File: src/rtl/pipe_hazard_ctrl.sv
// rtl/pipe_hazard_ctrl.sv - pipeline hazard controller: stall, branch flush and EX operand forwarding
//
// Tracks the instructions in EX, MEM and WB and decides, each cycle, whether
// the instruction in ID must wait, which pipeline latches a taken branch
// squashes, and where the EX stage should take its operands from.
//
// Parameters
//   RA_W     register-address width (3..6)
//   FWD_EN   1 = forwarding mode, 0 = stall-only mode
//   BR_FLUSH younger latches squashed on a taken branch (1..3)
//   CNT_W    performance-counter width (8..32)
//
// Ports
//   clk, rst                 clock, asynchronous active-low reset
//   id_valid                 ID slot holds a real instruction
//   id_rs, id_rt             ID source registers
//   id_use_rs, id_use_rt     ID instruction reads rs / rt
//   id_dst                   ID destination register
//   id_reg_write             ID instruction writes the register file
//   id_mem_read              ID instruction is a load
//   br_taken                 taken branch resolved this cycle
//   cnt_clr                  synchronous clear of both counters
//   stall                    hold PC and IF/ID, bubble into ID/EX
//   flush_mask               bit0 IF/ID, bit1 ID/EX, bit2 EX/MEM squash
//   fwd_a, fwd_b             EX operand select: 00 regfile, 01 MEM/WB, 10 EX/MEM
//   stall_cycles             saturating count of stalled cycles
//   flush_events             saturating count of taken branches
module pipe_hazard_ctrl #(
  parameter int RA_W     = 5,
  parameter int FWD_EN   = 1,
  parameter int BR_FLUSH = 2,
  parameter int CNT_W    = 16
) (
  input  logic             clk,
  input  logic             rst,
  input  logic             id_valid,
  input  logic [RA_W-1:0]  id_rs,
  input  logic [RA_W-1:0]  id_rt,
  input  logic             id_use_rs,
  input  logic             id_use_rt,
  input  logic [RA_W-1:0]  id_dst,
  input  logic             id_reg_write,
  input  logic             id_mem_read,
  input  logic             br_taken,
  input  logic             cnt_clr,
  output logic             stall,
  output logic [2:0]       flush_mask,
  output logic [1:0]       fwd_a,
  output logic [1:0]       fwd_b,
  output logic [CNT_W-1:0] stall_cycles,
  output logic [CNT_W-1:0] flush_events
);

  localparam bit FWD = (FWD_EN != 0);
  localparam logic [2:0] BR_MASK = (BR_FLUSH >= 3) ? 3'b111 :
                                   (BR_FLUSH == 2) ? 3'b011 : 3'b001;
  localparam logic [CNT_W-1:0] CNT_ONE = 1;

  // EX slot
  logic            ex_valid, ex_rw, ex_mr, ex_use_rs, ex_use_rt;
  logic [RA_W-1:0] ex_dst, ex_rs, ex_rt;
  // MEM slot
  logic            mem_valid, mem_rw, mem_mr;
  logic [RA_W-1:0] mem_dst;
  // WB slot
  logic            wb_valid, wb_rw, wb_mr;
  logic [RA_W-1:0] wb_dst;

  // The load flags of the older slots are tracked but no decision needs them.
  logic unused_trk;
  assign unused_trk = mem_mr ^ wb_mr;

  // A producer matches a consumer source only when it really writes a
  // non-zero register that the consumer really reads; r0 is never a hazard.
  function automatic logic prod_hit(input logic            v,
                                    input logic            rw,
                                    input logic [RA_W-1:0] dst,
                                    input logic [RA_W-1:0] src,
                                    input logic            src_used);
    return v & rw & src_used & (dst != '0) & (dst == src);
  endfunction

  // ID sources against the EX and MEM producers
  logic ex_hit_id, mem_hit_id, stall_raw;
  always_comb begin
    ex_hit_id  = prod_hit(ex_valid, ex_rw, ex_dst, id_rs, id_use_rs) |
                 prod_hit(ex_valid, ex_rw, ex_dst, id_rt, id_use_rt);
    mem_hit_id = prod_hit(mem_valid, mem_rw, mem_dst, id_rs, id_use_rs) |
                 prod_hit(mem_valid, mem_rw, mem_dst, id_rt, id_use_rt);
    // WB never stalls: the register file writes through to the read port.
    if (FWD)
      stall_raw = id_valid & ex_hit_id & ex_mr;
    else
      stall_raw = id_valid & (ex_hit_id | mem_hit_id);
  end

  // A taken branch kills the ID instruction anyway, so it overrides the stall.
  always_comb begin
    stall      = rst & ~br_taken & stall_raw;
    flush_mask = (rst & br_taken) ? BR_MASK : 3'b000;
  end

  // EX operands against the MEM and WB producers; the younger MEM wins.
  always_comb begin
    fwd_a = 2'b00;
    fwd_b = 2'b00;
    if (FWD && ex_valid) begin
      if (prod_hit(mem_valid, mem_rw, mem_dst, ex_rs, ex_use_rs))
        fwd_a = 2'b10;
      else if (prod_hit(wb_valid, wb_rw, wb_dst, ex_rs, ex_use_rs))
        fwd_a = 2'b01;
      if (prod_hit(mem_valid, mem_rw, mem_dst, ex_rt, ex_use_rt))
        fwd_b = 2'b10;
      else if (prod_hit(wb_valid, wb_rw, wb_dst, ex_rt, ex_use_rt))
        fwd_b = 2'b01;
    end
  end

  // Tracker advance and performance counters
  always_ff @(posedge clk or negedge rst) begin
    if (!rst) begin
      ex_valid     <= 1'b0;
      ex_rw        <= 1'b0;
      ex_mr        <= 1'b0;
      ex_use_rs    <= 1'b0;
      ex_use_rt    <= 1'b0;
      ex_dst       <= '0;
      ex_rs        <= '0;
      ex_rt        <= '0;
      mem_valid    <= 1'b0;
      mem_rw       <= 1'b0;
      mem_mr       <= 1'b0;
      mem_dst      <= '0;
      wb_valid     <= 1'b0;
      wb_rw        <= 1'b0;
      wb_mr        <= 1'b0;
      wb_dst       <= '0;
      stall_cycles <= '0;
      flush_events <= '0;
    end else begin
      wb_valid  <= mem_valid;
      wb_rw     <= mem_rw;
      wb_mr     <= mem_mr;
      wb_dst    <= mem_dst;

      mem_valid <= ex_valid & ~flush_mask[2];
      mem_rw    <= ex_rw;
      mem_mr    <= ex_mr;
      mem_dst   <= ex_dst;

      ex_valid  <= id_valid & ~stall & ~flush_mask[1];
      ex_rw     <= id_reg_write;
      ex_mr     <= id_mem_read;
      ex_use_rs <= id_use_rs;
      ex_use_rt <= id_use_rt;
      ex_dst    <= id_dst;
      ex_rs     <= id_rs;
      ex_rt     <= id_rt;

      if (cnt_clr)
        stall_cycles <= '0;
      else if (stall && !(&stall_cycles))
        stall_cycles <= stall_cycles + CNT_ONE;

      if (cnt_clr)
        flush_events <= '0;
      else if (br_taken && !(&flush_events))
        flush_events <= flush_events + CNT_ONE;
    end
  end

endmodule

File: config.mk
export PLATFORM = ihp-sg13g2
export DESIGN_NAME = pipe_hazard_ctrl
export DESIGN_NICKNAME = d
export VERILOG_FILES = /design/src/rtl/pipe_hazard_ctrl.sv
export SDC_FILE = /design/constraint.sdc
export NUM_CORES = 1
export LEC_CHECK = 0
export BUFFER_PORTS_ARGS = -buffer_cell sg13g2_buf_2
export CORE_MARGIN = 35
export CORE_UTILIZATION = 55
export DETAILED_ROUTE_END_ITERATION = 8
export PLACE_DENSITY = 0.82
export SLEW_MARGIN = 20
export SYNTH_ARGS = -nofsm -noshare
export SYNTH_HDL_FRONTEND = slang
export SYNTH_SLANG_ARGS = --single-unit
File: constraint.sdc
create_clock -name clk -period 2 [get_ports clk]
set_input_delay 0.2 -clock clk [delete_from_list [all_inputs] [get_ports clk]]
set_output_delay 0.2 -clock clk [all_outputs]
set_load 0.01 [all_outputs]
==> metrics.txt, run 1 <==
GPL Wtd Cong=0.5196; initial antenna violation count=0; die height=173.5 µm; CP Launch Type=register; Fmax=561.7 MHz; total die area=30,110 µm²; WP depth=5; R2R cell count=6; clk sinks=66; max-fanout violation count=1; clock transition at the registers of the reported paths=0.03 ns; distinct cell type count after synthesis=33; I/O pins=64; failing checks=max-fanout violations; first-pass GRT wire length=19,020 µm; grt total ovfl=0; Clk Latency, worst-skew pair=0.33 ns; top cell type's share of synthesized area=0.5485; footprint of the multi-input gates=2391 µm²; DRT iter0 DRCs=202; clk root buf=buf_4; share of layout cells above drive strength 1=0.2175; Mapped Avg Cell Area=19.58 µm²; register area=3233 µm²; antenna cells=0; Pleak=233.3 nW; die width=173.5 µm; count of TritonRoute iterations in the first routing pass=4; period utilization=0.8902; max_cap viols=0; register bit count reported by yosys=66; Rows=26; post-route insts no fill=423; Post-Place Cells=370; CP endpoint=stall; worst-path maximum fanout=8; Least-Margin Pin Slew=0.3462 ns; Max Slew Vio Count=0; post-synth top area cell=dfrbpq_1; worst r2r src=stall_cycles[1]$_DFFE_PN0P_; Post-DP HPWL=9164 µm; hold crit path type=in2reg; Slowest-stage cell, CP=nand2_1; H-tree depth=4; maximum clock path buffer count=2; vias in the first global route=2,658; syn_nets=325; Max-slew headroom=0.8619; critical path's largest stage delay=0.33 ns; CP top delay family=simple AND/OR/NAND/NOR gates; Critical Path Start=ex_valid$_DFF_PN0_; Crit. End Element=primary output; Nets=435; setup_tns=0 ns; DR vias=2,618; RSZ-0062 raised after global routing=no; GRT Util Overall=0.05611; via/cell ratio=6.189; post-DR wirelength/cell=29.60 µm; power per cell area=411.3 nW/µm²; WP buf/inv=1; Metal3 WL post-DR=4899 µm; number of setup violations in the final report=0; synthesis warning total=1; status=complete, but fails checks; Synth Flop Type=dfrbpq_1; Top Layer Used=Metal4; sequential element share of the synthesized area=0.5485; post-CTS resize count=0; Setup Skew=0.002989 ns; Final Hold Fails=0; Residual DRC=0; Metal4 wire length=331 µm; total CTS buffers=17; area growth from synthesis to layout=22.47%; R2R setup slack=0.36 ns; Worst VDD drop=6.594 mV; Metal2 wire length=7291 µm; Cells after Synth=301; Routed Antenna Nets=0; fin crit period=1.780 ns; # fillers=435; input/output buffers=62; Crit Path Class=reg2out; Core ar.=10,140 µm²; largest net degree at the start of global routing=17; Area contributors post-synth=dfrbpq_1 55%, xor2_1 6.2%, mux2_1 4.9%, nor2_1 3.2%, nor4_1 2.6%; cells along the critical path=nand4_1, nor3_1, nand2_1, nor2_1, buf_2; CTS tree=built; Mapped Area=5895 µm²; crit path DAT=1.58 ns; worst r2r dst=stall_cycles[9]$_DFFE_PN0P_; n_taps=0; WL final=12,520 µm; Required @ worst endpoint=1.80 ns; Initial Utilization=0.5812
worst min path at each step:
stage	slack, ns	end	startpoint	cells after the start
floorplan	0.19	wb_valid$_DFF_PN0_	mem_valid$_DFF_PN0_	0
global placement	0.19	wb_valid$_DFF_PN0_	mem_valid$_DFF_PN0_	0
detailed placement	0.20	wb_valid$_DFF_PN0_	mem_valid$_DFF_PN0_	0
CTS	0.02	ex_valid$_DFF_PN0_	id_valid	3
global route	0.02	ex_valid$_DFF_PN0_	id_valid	3
finish	0.03	ex_valid$_DFF_PN0_	id_valid	3
layout make-up:
class                   count  share of cell area
multi-input cells         208              0.3312
inverters                  12            0.009047
clock inverters            14             0.01056
tie cells                   1            0.001005
flip-flops and latches     66              0.4479
repair buffers            105              0.1460
clock buffers              17             0.05428
logic make-up (layout without fill, tap and decap cells):
group,after synthesis,count (layout),synth area share
xor gates and xnor gates,34,34,0.08372
and+or+nand+nor,139,139,0.2413
muxes,16,16,0.04925
buffers and inverters,26,148,0.04463
AOI/OAI and AO/OA,19,19,0.03139
other,1,1,0.001231
DFF,66,66,0.5485
cells in the final DEF, fill, tap and decap left out, drive strengths merged, types with 9 or more instances in the layout:
master and count:
buf 103, dfrbpq 66, inv 26, nor2 26, xor2 25, nor4 21
dlygate4sd3 19, mux2 16, nor2b 15, nand2 13, nand3 13, nor3 12
a21oi 10, xnor2 9
worst register-to-register path, delay by kind of cell, from the launching register on:
kind,cells,stage delay [ns]
flip-flops,1,0.25
multiplexers,1,0.14
buffers and inverters,1,0.24
AND/OR/NAND/NOR,4,0.90
power by group:
part           internal (W)  total (W)  switching [W]
combinational     0.0000689   0.000137      0.0000680
sequential          0.00180    0.00183      0.0000253
clock              0.000622    0.00101       0.000383
total               0.00249    0.00297       0.000477
metal layers:
layer,track usage,up-vias
Metal5,0,-
Metal4,0,0
Metal3,0.07872,60
Metal2,0.1537,1230
Metal1,-,1328
per-stage QoR:
stage / setup WS (ns) / hold WS (ns) / util / area (µm²) / power [W]
after floorplan: 0.6923 / 0.1931 / - / 5895 / 0.001891
after global placement: 0.4274 / 0.1949 / 0.6322 / 6412 / 0.001944
after detailed placement: 0.3822 / 0.1970 / 0.6322 / 6412 / 0.001949
after CTS: 0.1725 / 0.02453 / 0.7089 / 7190 / 0.002969
after global routing: 0.04275 / 0.02050 / 0.7118 / 7220 / 0.003054
final: 0.2197 / 0.03493 / 0.7118 / 7220 / 0.002969
registers in the layout (all words and copies together), names as in the netlist:
| name | count |
|---|---|
| mem_rw | 1 |
| ex_rw | 1 |
| mem_valid | 1 |
| ex_use_rt | 1 |
| ex_mr | 1 |
| ex_valid | 1 |
| flush_events | 16 |
| ex_rt | 5 |
| stall_cycles | 16 |
| wb_rw | 1 |
| mem_dst | 5 |
| ex_rs | 5 |
| wb_valid | 1 |
| ex_dst | 5 |
| wb_dst | 5 |
| ex_use_rs | 1 |
cell usage after synthesis, drive strengths merged, types with 9 or more instances:
library cell	number
xnor2	9
nand2	13
nor4	21
dfrbpq	66
xor2	25
mux2	16
nor2b	15
inv	12
a21oi	10
nor2	26
buf	14
nand3	13
nor3	12
repair_timing:
item | 4_1_cts | 5_1_grt
setup buffers | 0 | 3
hold endpoints to repair | 19 | 0
hold buffers | 19 | 0
endpoints found under the setup margin | 0 | 1
Power figures use the tool's default switching activity.
==> run 2: changes to the inputs <==
- CORE_UTILIZATION: 55 -> 39
- PLACE_DENSITY: 0.82 -> 0.61
- SLEW_MARGIN: 20 -> default
==> run 2 against run 1 <==
  * The flow still finishes with violations (max-fanout violations)
  * Clock skew rose by 0.0027 ns
  * Sequential cell count did not move
  * Worst setup slack got worse by 0.035 ns
  * Via count fell by 6.3%
  * Global-route usage fell by 1.2 points
  * Core utilization fell by 21 points
  * Critical path depth rose by 2
  * Non-clock buffer count fell by 1
  * Final cell count fell by 0.24%
  * Wire length fell by 4.3%
  * Critical path type is now in2out
  * Highest routed layer unchanged
==> metrics.txt, run 2 (synthesized netlist as in run 1, its figures left out) <==
die height=192.9 µm (+11%); I/O pins=64 (unchanged); footprint of the multi-input gates=2391 µm² (unchanged); GPL Wtd Cong=0.5150 (-0.89%); total CTS buffers=17 (unchanged); n_taps=0 (unchanged); power per cell area=411.3 nW/µm² (about the same); setup repair bufs after CTS=0 (unchanged); DP Area=6427 µm² (+0.23%); H-tree depth=4 (unchanged); worst-path maximum fanout=7 (-1); clk sinks=66 (unchanged); number of setup violations in the final report=0 (unchanged); max_cap viols=0 (unchanged); largest net degree at the start of global routing=17 (unchanged); top flop regs=flush_events: 16 flops, stall_cycles: 16 flops; via/cell ratio=5.813 (-6.1%); Max Slew Vio Count=0 (unchanged); Metal2 wire length=6691 µm (-8.2%); die width=192.9 µm (+11%); Residual DRC=0 (unchanged); Crit Path Class=in2out; clk root buf=buf_4; Max-slew headroom=0.8610 (-0.0009580); Design Area, Final=7205 µm² (-0.20%); Worst VDD drop=6.689 mV (+1.4%); Least-Margin Pin Slew=0.3486 ns (+0.002401 ns); area growth from synthesis to layout=22.22%; vias in the first global route=2,597 (-2.3%); clock transition at the registers of the reported paths=0.03 ns (about the same); RSZ-0062 raised after global routing=no; pre-CTS setup slack=0.4095 ns (+0.02728 ns); crit path DAT=1.62 ns (+0.04 ns); grt total ovfl=0 (unchanged); # fillers=827 (+90%); Setup Skew=0.005646 ns (+0.002657 ns); total die area=37,230 µm² (+24%); setup_tns=0 ns (unchanged); Clk Latency, worst-skew pair=0.33 ns (about the same); CTS tree=built; first-pass GRT wire length=17,990 µm (-5.5%); CP Launch Type=input pin; Pleak=489.0 nW (+110%); Rows=31 (+19%); count of TritonRoute iterations in the first routing pass=4 (unchanged); initial antenna violation count=0 (unchanged); Nets=434 (-0.23%); Routed Antenna Nets=0 (unchanged); hold crit path type=in2reg; Required @ worst endpoint=1.80 ns (about the same); Crit. End Element=primary output; Fmax=550.8 MHz (-1.9%); input/output buffers=62 (unchanged); hold slack=0.03338 ns (-0.001555 ns); antenna cells=0 (unchanged); WL final=11,980 µm (-4.3%); commonest cells after routing, fill and taps aside=66 x dfrbpq_1, 62 x buf_2, 26 x inv_1, 26 x nor2_1, 25 x xor2_1; failing checks=max-fanout violations; share of layout cells above drive strength 1=0.2156 (-0.001854); Final WS setup=0.1845 ns (-0.03522 ns); Metal3 WL post-DR=5200 µm (+6.1%); Initial Utilization=0.4094 (-0.1718); fin crit period=1.816 ns (+0.03522 ns); maximum clock path buffer count=2 (unchanged); GRT Util Overall=0.04420 (-0.01191); Core ar.=14,400 µm² (+42%); register area=3233 µm² (unchanged); max-fanout violation count=1 (unchanged); status=complete, but fails checks; DR vias=2,453 (-6.3%); Metal4 wire length=91 µm (-73%); post-DR wirelength/cell=28.40 µm (-4.1%); Final Hold Fails=0 (unchanged); commonest non-fill, non-tap cell in the layout=dfrbpq_1; period utilization=0.9078 (+0.01761); Post-DP HPWL=9160 µm (about the same); DRT iter0 DRCs=99 (-51%)
==> run 2: power breakdown <==
| part | switching [W] | internal, W | total (W) |
|---|---|---|---|
| clock | 0.000384 | 0.000623 | 0.00101 |
| combinational | 0.0000641 | 0.0000682 | 0.000132 |
| sequential | 0.0000232 | 0.00180 | 0.00182 |
==> run 2: final timing paths <==
kind | end | slack (ns) | depth (start not counted) | from
setup / recovery | stall | 0.18 | 7 | id_rs[3]
hold / removal | ex_valid$_DFF_PN0_ | 0.03 | 3 | id_valid
setup reg to reg | stall_cycles[9]$_DFFE_PN0P_ | 0.41 | 6 | stall_cycles[0]$_DFFE_PN0P_
hold reg to reg | wb_valid$_DFF_PN0_ | 0.20 | 0 | mem_valid$_DFF_PN0_
max in group asynchronous | mem_rw$_DFF_PN0_ | 1.17 | 4 | rst
min in group asynchronous | ex_dst[1]$_DFF_PN0_ | 0.11 | 1 | rst
==> run 2: area by class of cell <==
class | count | share of cell area
clock buffers | 17 | 0.05439
clock inverters | 14 | 0.01058
inverters | 12 | 0.009066
multi-input cells | 208 | 0.3319
flip-flops and latches | 66 | 0.4488
tie cells | 1 | 0.001007
repair buffers | 104 | 0.1443
==> run 2: repair_timing <==
item / 4_1_cts / 5_1_grt
hold buffers: 19 / 0
hold endpoints to repair: 19 / 0
gates resized for setup: 0 / 0
==> run 2: layer usage <==
layer | part of all wire | up-vias | GRT usage
Metal1 | - | 1327 | -
Metal2 | 0.56 | 1105 | 0.1104
Metal3 | 0.43 | 21 | 0.07057
Metal4 | 0.0076 | 0 | 0
Metal5 | 0 | - | 0
==> run 2: worst max-delay path, stage by stage <==
cell           delay (ns)
dlygate4sd3_1        0.37
buf_2                0.09
xor2_1               0.10
nor4_1               0.19
a22oi_1              0.27
nor2_1               0.25
buf_2                0.15
==> run 2: stage by stage <==
step	std cells	total power (W)	utilization
after floorplan	301	0.001891	-
after global placement	372	0.001949	0.4463
after detailed placement	372	0.001951	0.4463
after CTS	422	0.002991	0.5004
after global routing	422	0.003065	0.5004
final	422	0.002963	0.5004
==> run 3: changes to the inputs <==
- CORE_UTILIZATION: 39 -> 50
- PLACE_DENSITY: 0.61 -> 0.75
==> run 3 against run 2 <==
  * Largest cell class unchanged
  * Core utilization rose by 15 points
  * Critical path type unchanged
  * Register-to-register slack barely moved
  * The flow still finishes with violations (max-fanout violations)
  * Highest routed layer unchanged
  * Combinational power barely moved
  * Wire length fell by 0.21%
  * Sequential power barely moved
  * Worst hold slack barely moved
  * First-iteration DRC count rose by 58%
  * Global-route usage rose by 0.71 points
==> metrics.txt, run 3 (synthesized netlist as in run 1, its figures left out) <==
Slowest-stage cell, CP=dlygate4sd3_1; max-fanout violation count=1 (unchanged); die width=178.6 µm (-7.4%); Rows=27 (-13%); number of setup violations in the final report=0 (unchanged); Residual DRC=0 (unchanged); Crit Path Class=in2out; fin crit period=1.848 ns (+0.03225 ns); Pleak=288.5 nW (-41%); first-pass GRT wire length=17,950 µm (-0.20%); commonest cells after routing, fill and taps aside=66 x dfrbpq_1, 63 x buf_2, 26 x inv_1, 26 x nor2_1, 25 x xor2_1; crit path DAT=1.65 ns (+0.03 ns); initial antenna violation count=0 (unchanged); Hold Startpoint=id_valid; R2R setup slack=0.42 ns (about the same); clock transition at the registers of the reported paths=0.03 ns (about the same); Final WS setup=0.1522 ns (-0.03226 ns); failing checks=max-fanout violations; input/output buffers=62 (unchanged); Hold EP=ex_valid$_DFF_PN0_; DRT iter0 DRCs=156 (+58%); post-DR wirelength/cell=28.34 µm (-0.21%); period utilization=0.9239 (+0.01613); GRT Util Overall=0.05129 (+0.007086); power per cell area=412.2 nW/µm² (+0.23%); WL final=11,960 µm (-0.21%); worst-path maximum fanout=8 (+1); Routed Antenna Nets=0 (unchanged); Worst VDD drop=2.852 mV (-57%); worst r2r src=ex_dst[3]$_DFF_PN0_; Fmax=541.2 MHz (-1.7%); total die area=31,890 µm² (-14%); commonest non-fill, non-tap cell in the layout=dfrbpq_1; top flop regs=flush_events: 16 flops, stall_cycles: 16 flops; clk root buf=buf_4; cells along the critical path=dlygate4sd3_1, buf_2, xor2_1, nor4_1, a22oi_1, nor2_1, buf_2; post-CTS resize count=0 (unchanged); clk sinks=66 (unchanged); Post-DP HPWL=9129 µm (-0.34%); pre-CTS setup slack=0.4139 ns (+0.004402 ns); area growth from synthesis to layout=22.25% (about the same); Clk Latency, worst-skew pair=0.33 ns (about the same); hold depth=3 (unchanged); critical path's most frequent cell=buf_2; Max-slew headroom=0.8497 (-0.01131); total CTS buffers=17 (unchanged); H-tree depth=4 (unchanged); # fillers=539 (-35%); Max Slew Vio Count=0 (unchanged); maximum clock path buffer count=2 (unchanged); Initial Utilization=0.5324 (+0.1230); Final Hold Fails=0 (unchanged); grt total ovfl=0 (unchanged); Crit. End Element=primary output; R2R cell count=6 (unchanged); CTS tree=built; largest net degree at the start of global routing=17 (unchanged); count of TritonRoute iterations in the first routing pass=4 (unchanged); die height=178.6 µm (-7.4%); critical path's largest stage delay=0.36 ns (about the same); Nets=434 (unchanged); hold crit path type=in2reg; status=complete, but fails checks; Core ar.=11,070 µm² (-23%); share of layout cells above drive strength 1=0.2180 (+0.002370); CP Launch Type=input pin; Required @ worst endpoint=1.80 ns (about the same); Least-Margin Pin Slew=0.3770 ns (+0.02835 ns); RSZ-0062 raised after global routing=no; vias in the first global route=2,635 (+1.5%); DR vias=2,531 (+3.2%); n_taps=0 (unchanged); worst r2r dst=stall_cycles[12]$_DFFE_PN0P_; setup_tns=0 ns (unchanged); setup repair bufs after CTS=0 (unchanged); max_cap viols=0 (unchanged); via/cell ratio=5.998 (+3.2%); Setup Skew=0.003655 ns (-0.001991 ns); I/O pins=64 (unchanged); antenna cells=0 (unchanged); GPL Wtd Cong=0.5127 (-0.45%)
run 3: changes by cell type in the layout (fill, tap and decap cells not counted):
cell | before | now
buf_1 | 23 | 22
buf_2 | 62 | 63
run 3: layer usage:
layer / wire length (µm) / vias up / global-route usage
Metal3: 5013 / 48 / 0.07963
Metal2: 6689 / 1152 / 0.1306
Metal4: 256 / 0 / 0.0002788
Metal5: 0 / - / 0
Metal1: - / 1331 / -
run 3: through the flow:
step             util  cell area (µm²)  std cells  power [W]  hold WS, ns
3_5_place_dp   0.5806             6428        372   0.001951       0.1960
6_report       0.6509             7207        422   0.002971      0.03342
5_1_grt        0.6509             7207        422   0.003051      0.01432
3_3_place_gp   0.5806             6428        372   0.001947       0.1945
4_1_cts        0.6509             7207        422   0.002979      0.02239
2_1_floorplan       -             5895        301   0.001891       0.1931
run 3: critical path: cells and delay by family:
family,cells,cell delay [ns]
AOI/OAI and AO/OA,1,0.30
xor gates and xnor gates,1,0.10
buffers and inverters,3,0.60
and+or+nand+nor,2,0.44
run 3: worst max-delay path by stage:
stage	from	endpoint	slack, ns	cells past startpoint
after floorplan	stall_cycles[0]$_DFFE_PN0P_	stall_cycles[8]$_DFFE_PN0P_	0.69	6
after global placement	id_rs[1]	stall_cycles[12]$_DFFE_PN0P_	0.49	7
after detailed placement	id_rs[3]	stall_cycles[12]$_DFFE_PN0P_	0.41	7
after CTS	id_rs[3]	stall	0.13	7
after global routing	id_rs[0]	stall	0.05	7
final	id_rs[1]	stall	0.15	7
run 3: what timing repair did:
item,in CTS,in global routing
hold endpoints to repair,19,0
endpoints found under the setup margin,0,0
hold buffers,19,0
run 3: where the power goes:
part / internal [W] / total (W) / switching [W]
clock: 0.000623 / 0.00101 / 0.000389
combinational: 0.0000682 / 0.000134 / 0.0000657
sequential: 0.00180 / 0.00182 / 0.0000238
total: 0.00249 / 0.00297 / 0.000479
run 3: final cells by class:
class | count | area [µm²] | share of cell area
Clock buffer | 17 | 391.9 | 0.05438
Clock inverter | 14 | 76.20 | 0.01057
Inverter | 12 | 65.32 | 0.009063
Multi-Input combinational cell | 208 | 2391 | 0.3318
Sequential cell | 66 | 3233 | 0.4486
Tie cell | 1 | 7.258 | 0.001007
Timing Repair Buffer | 104 | 1041 | 0.1445
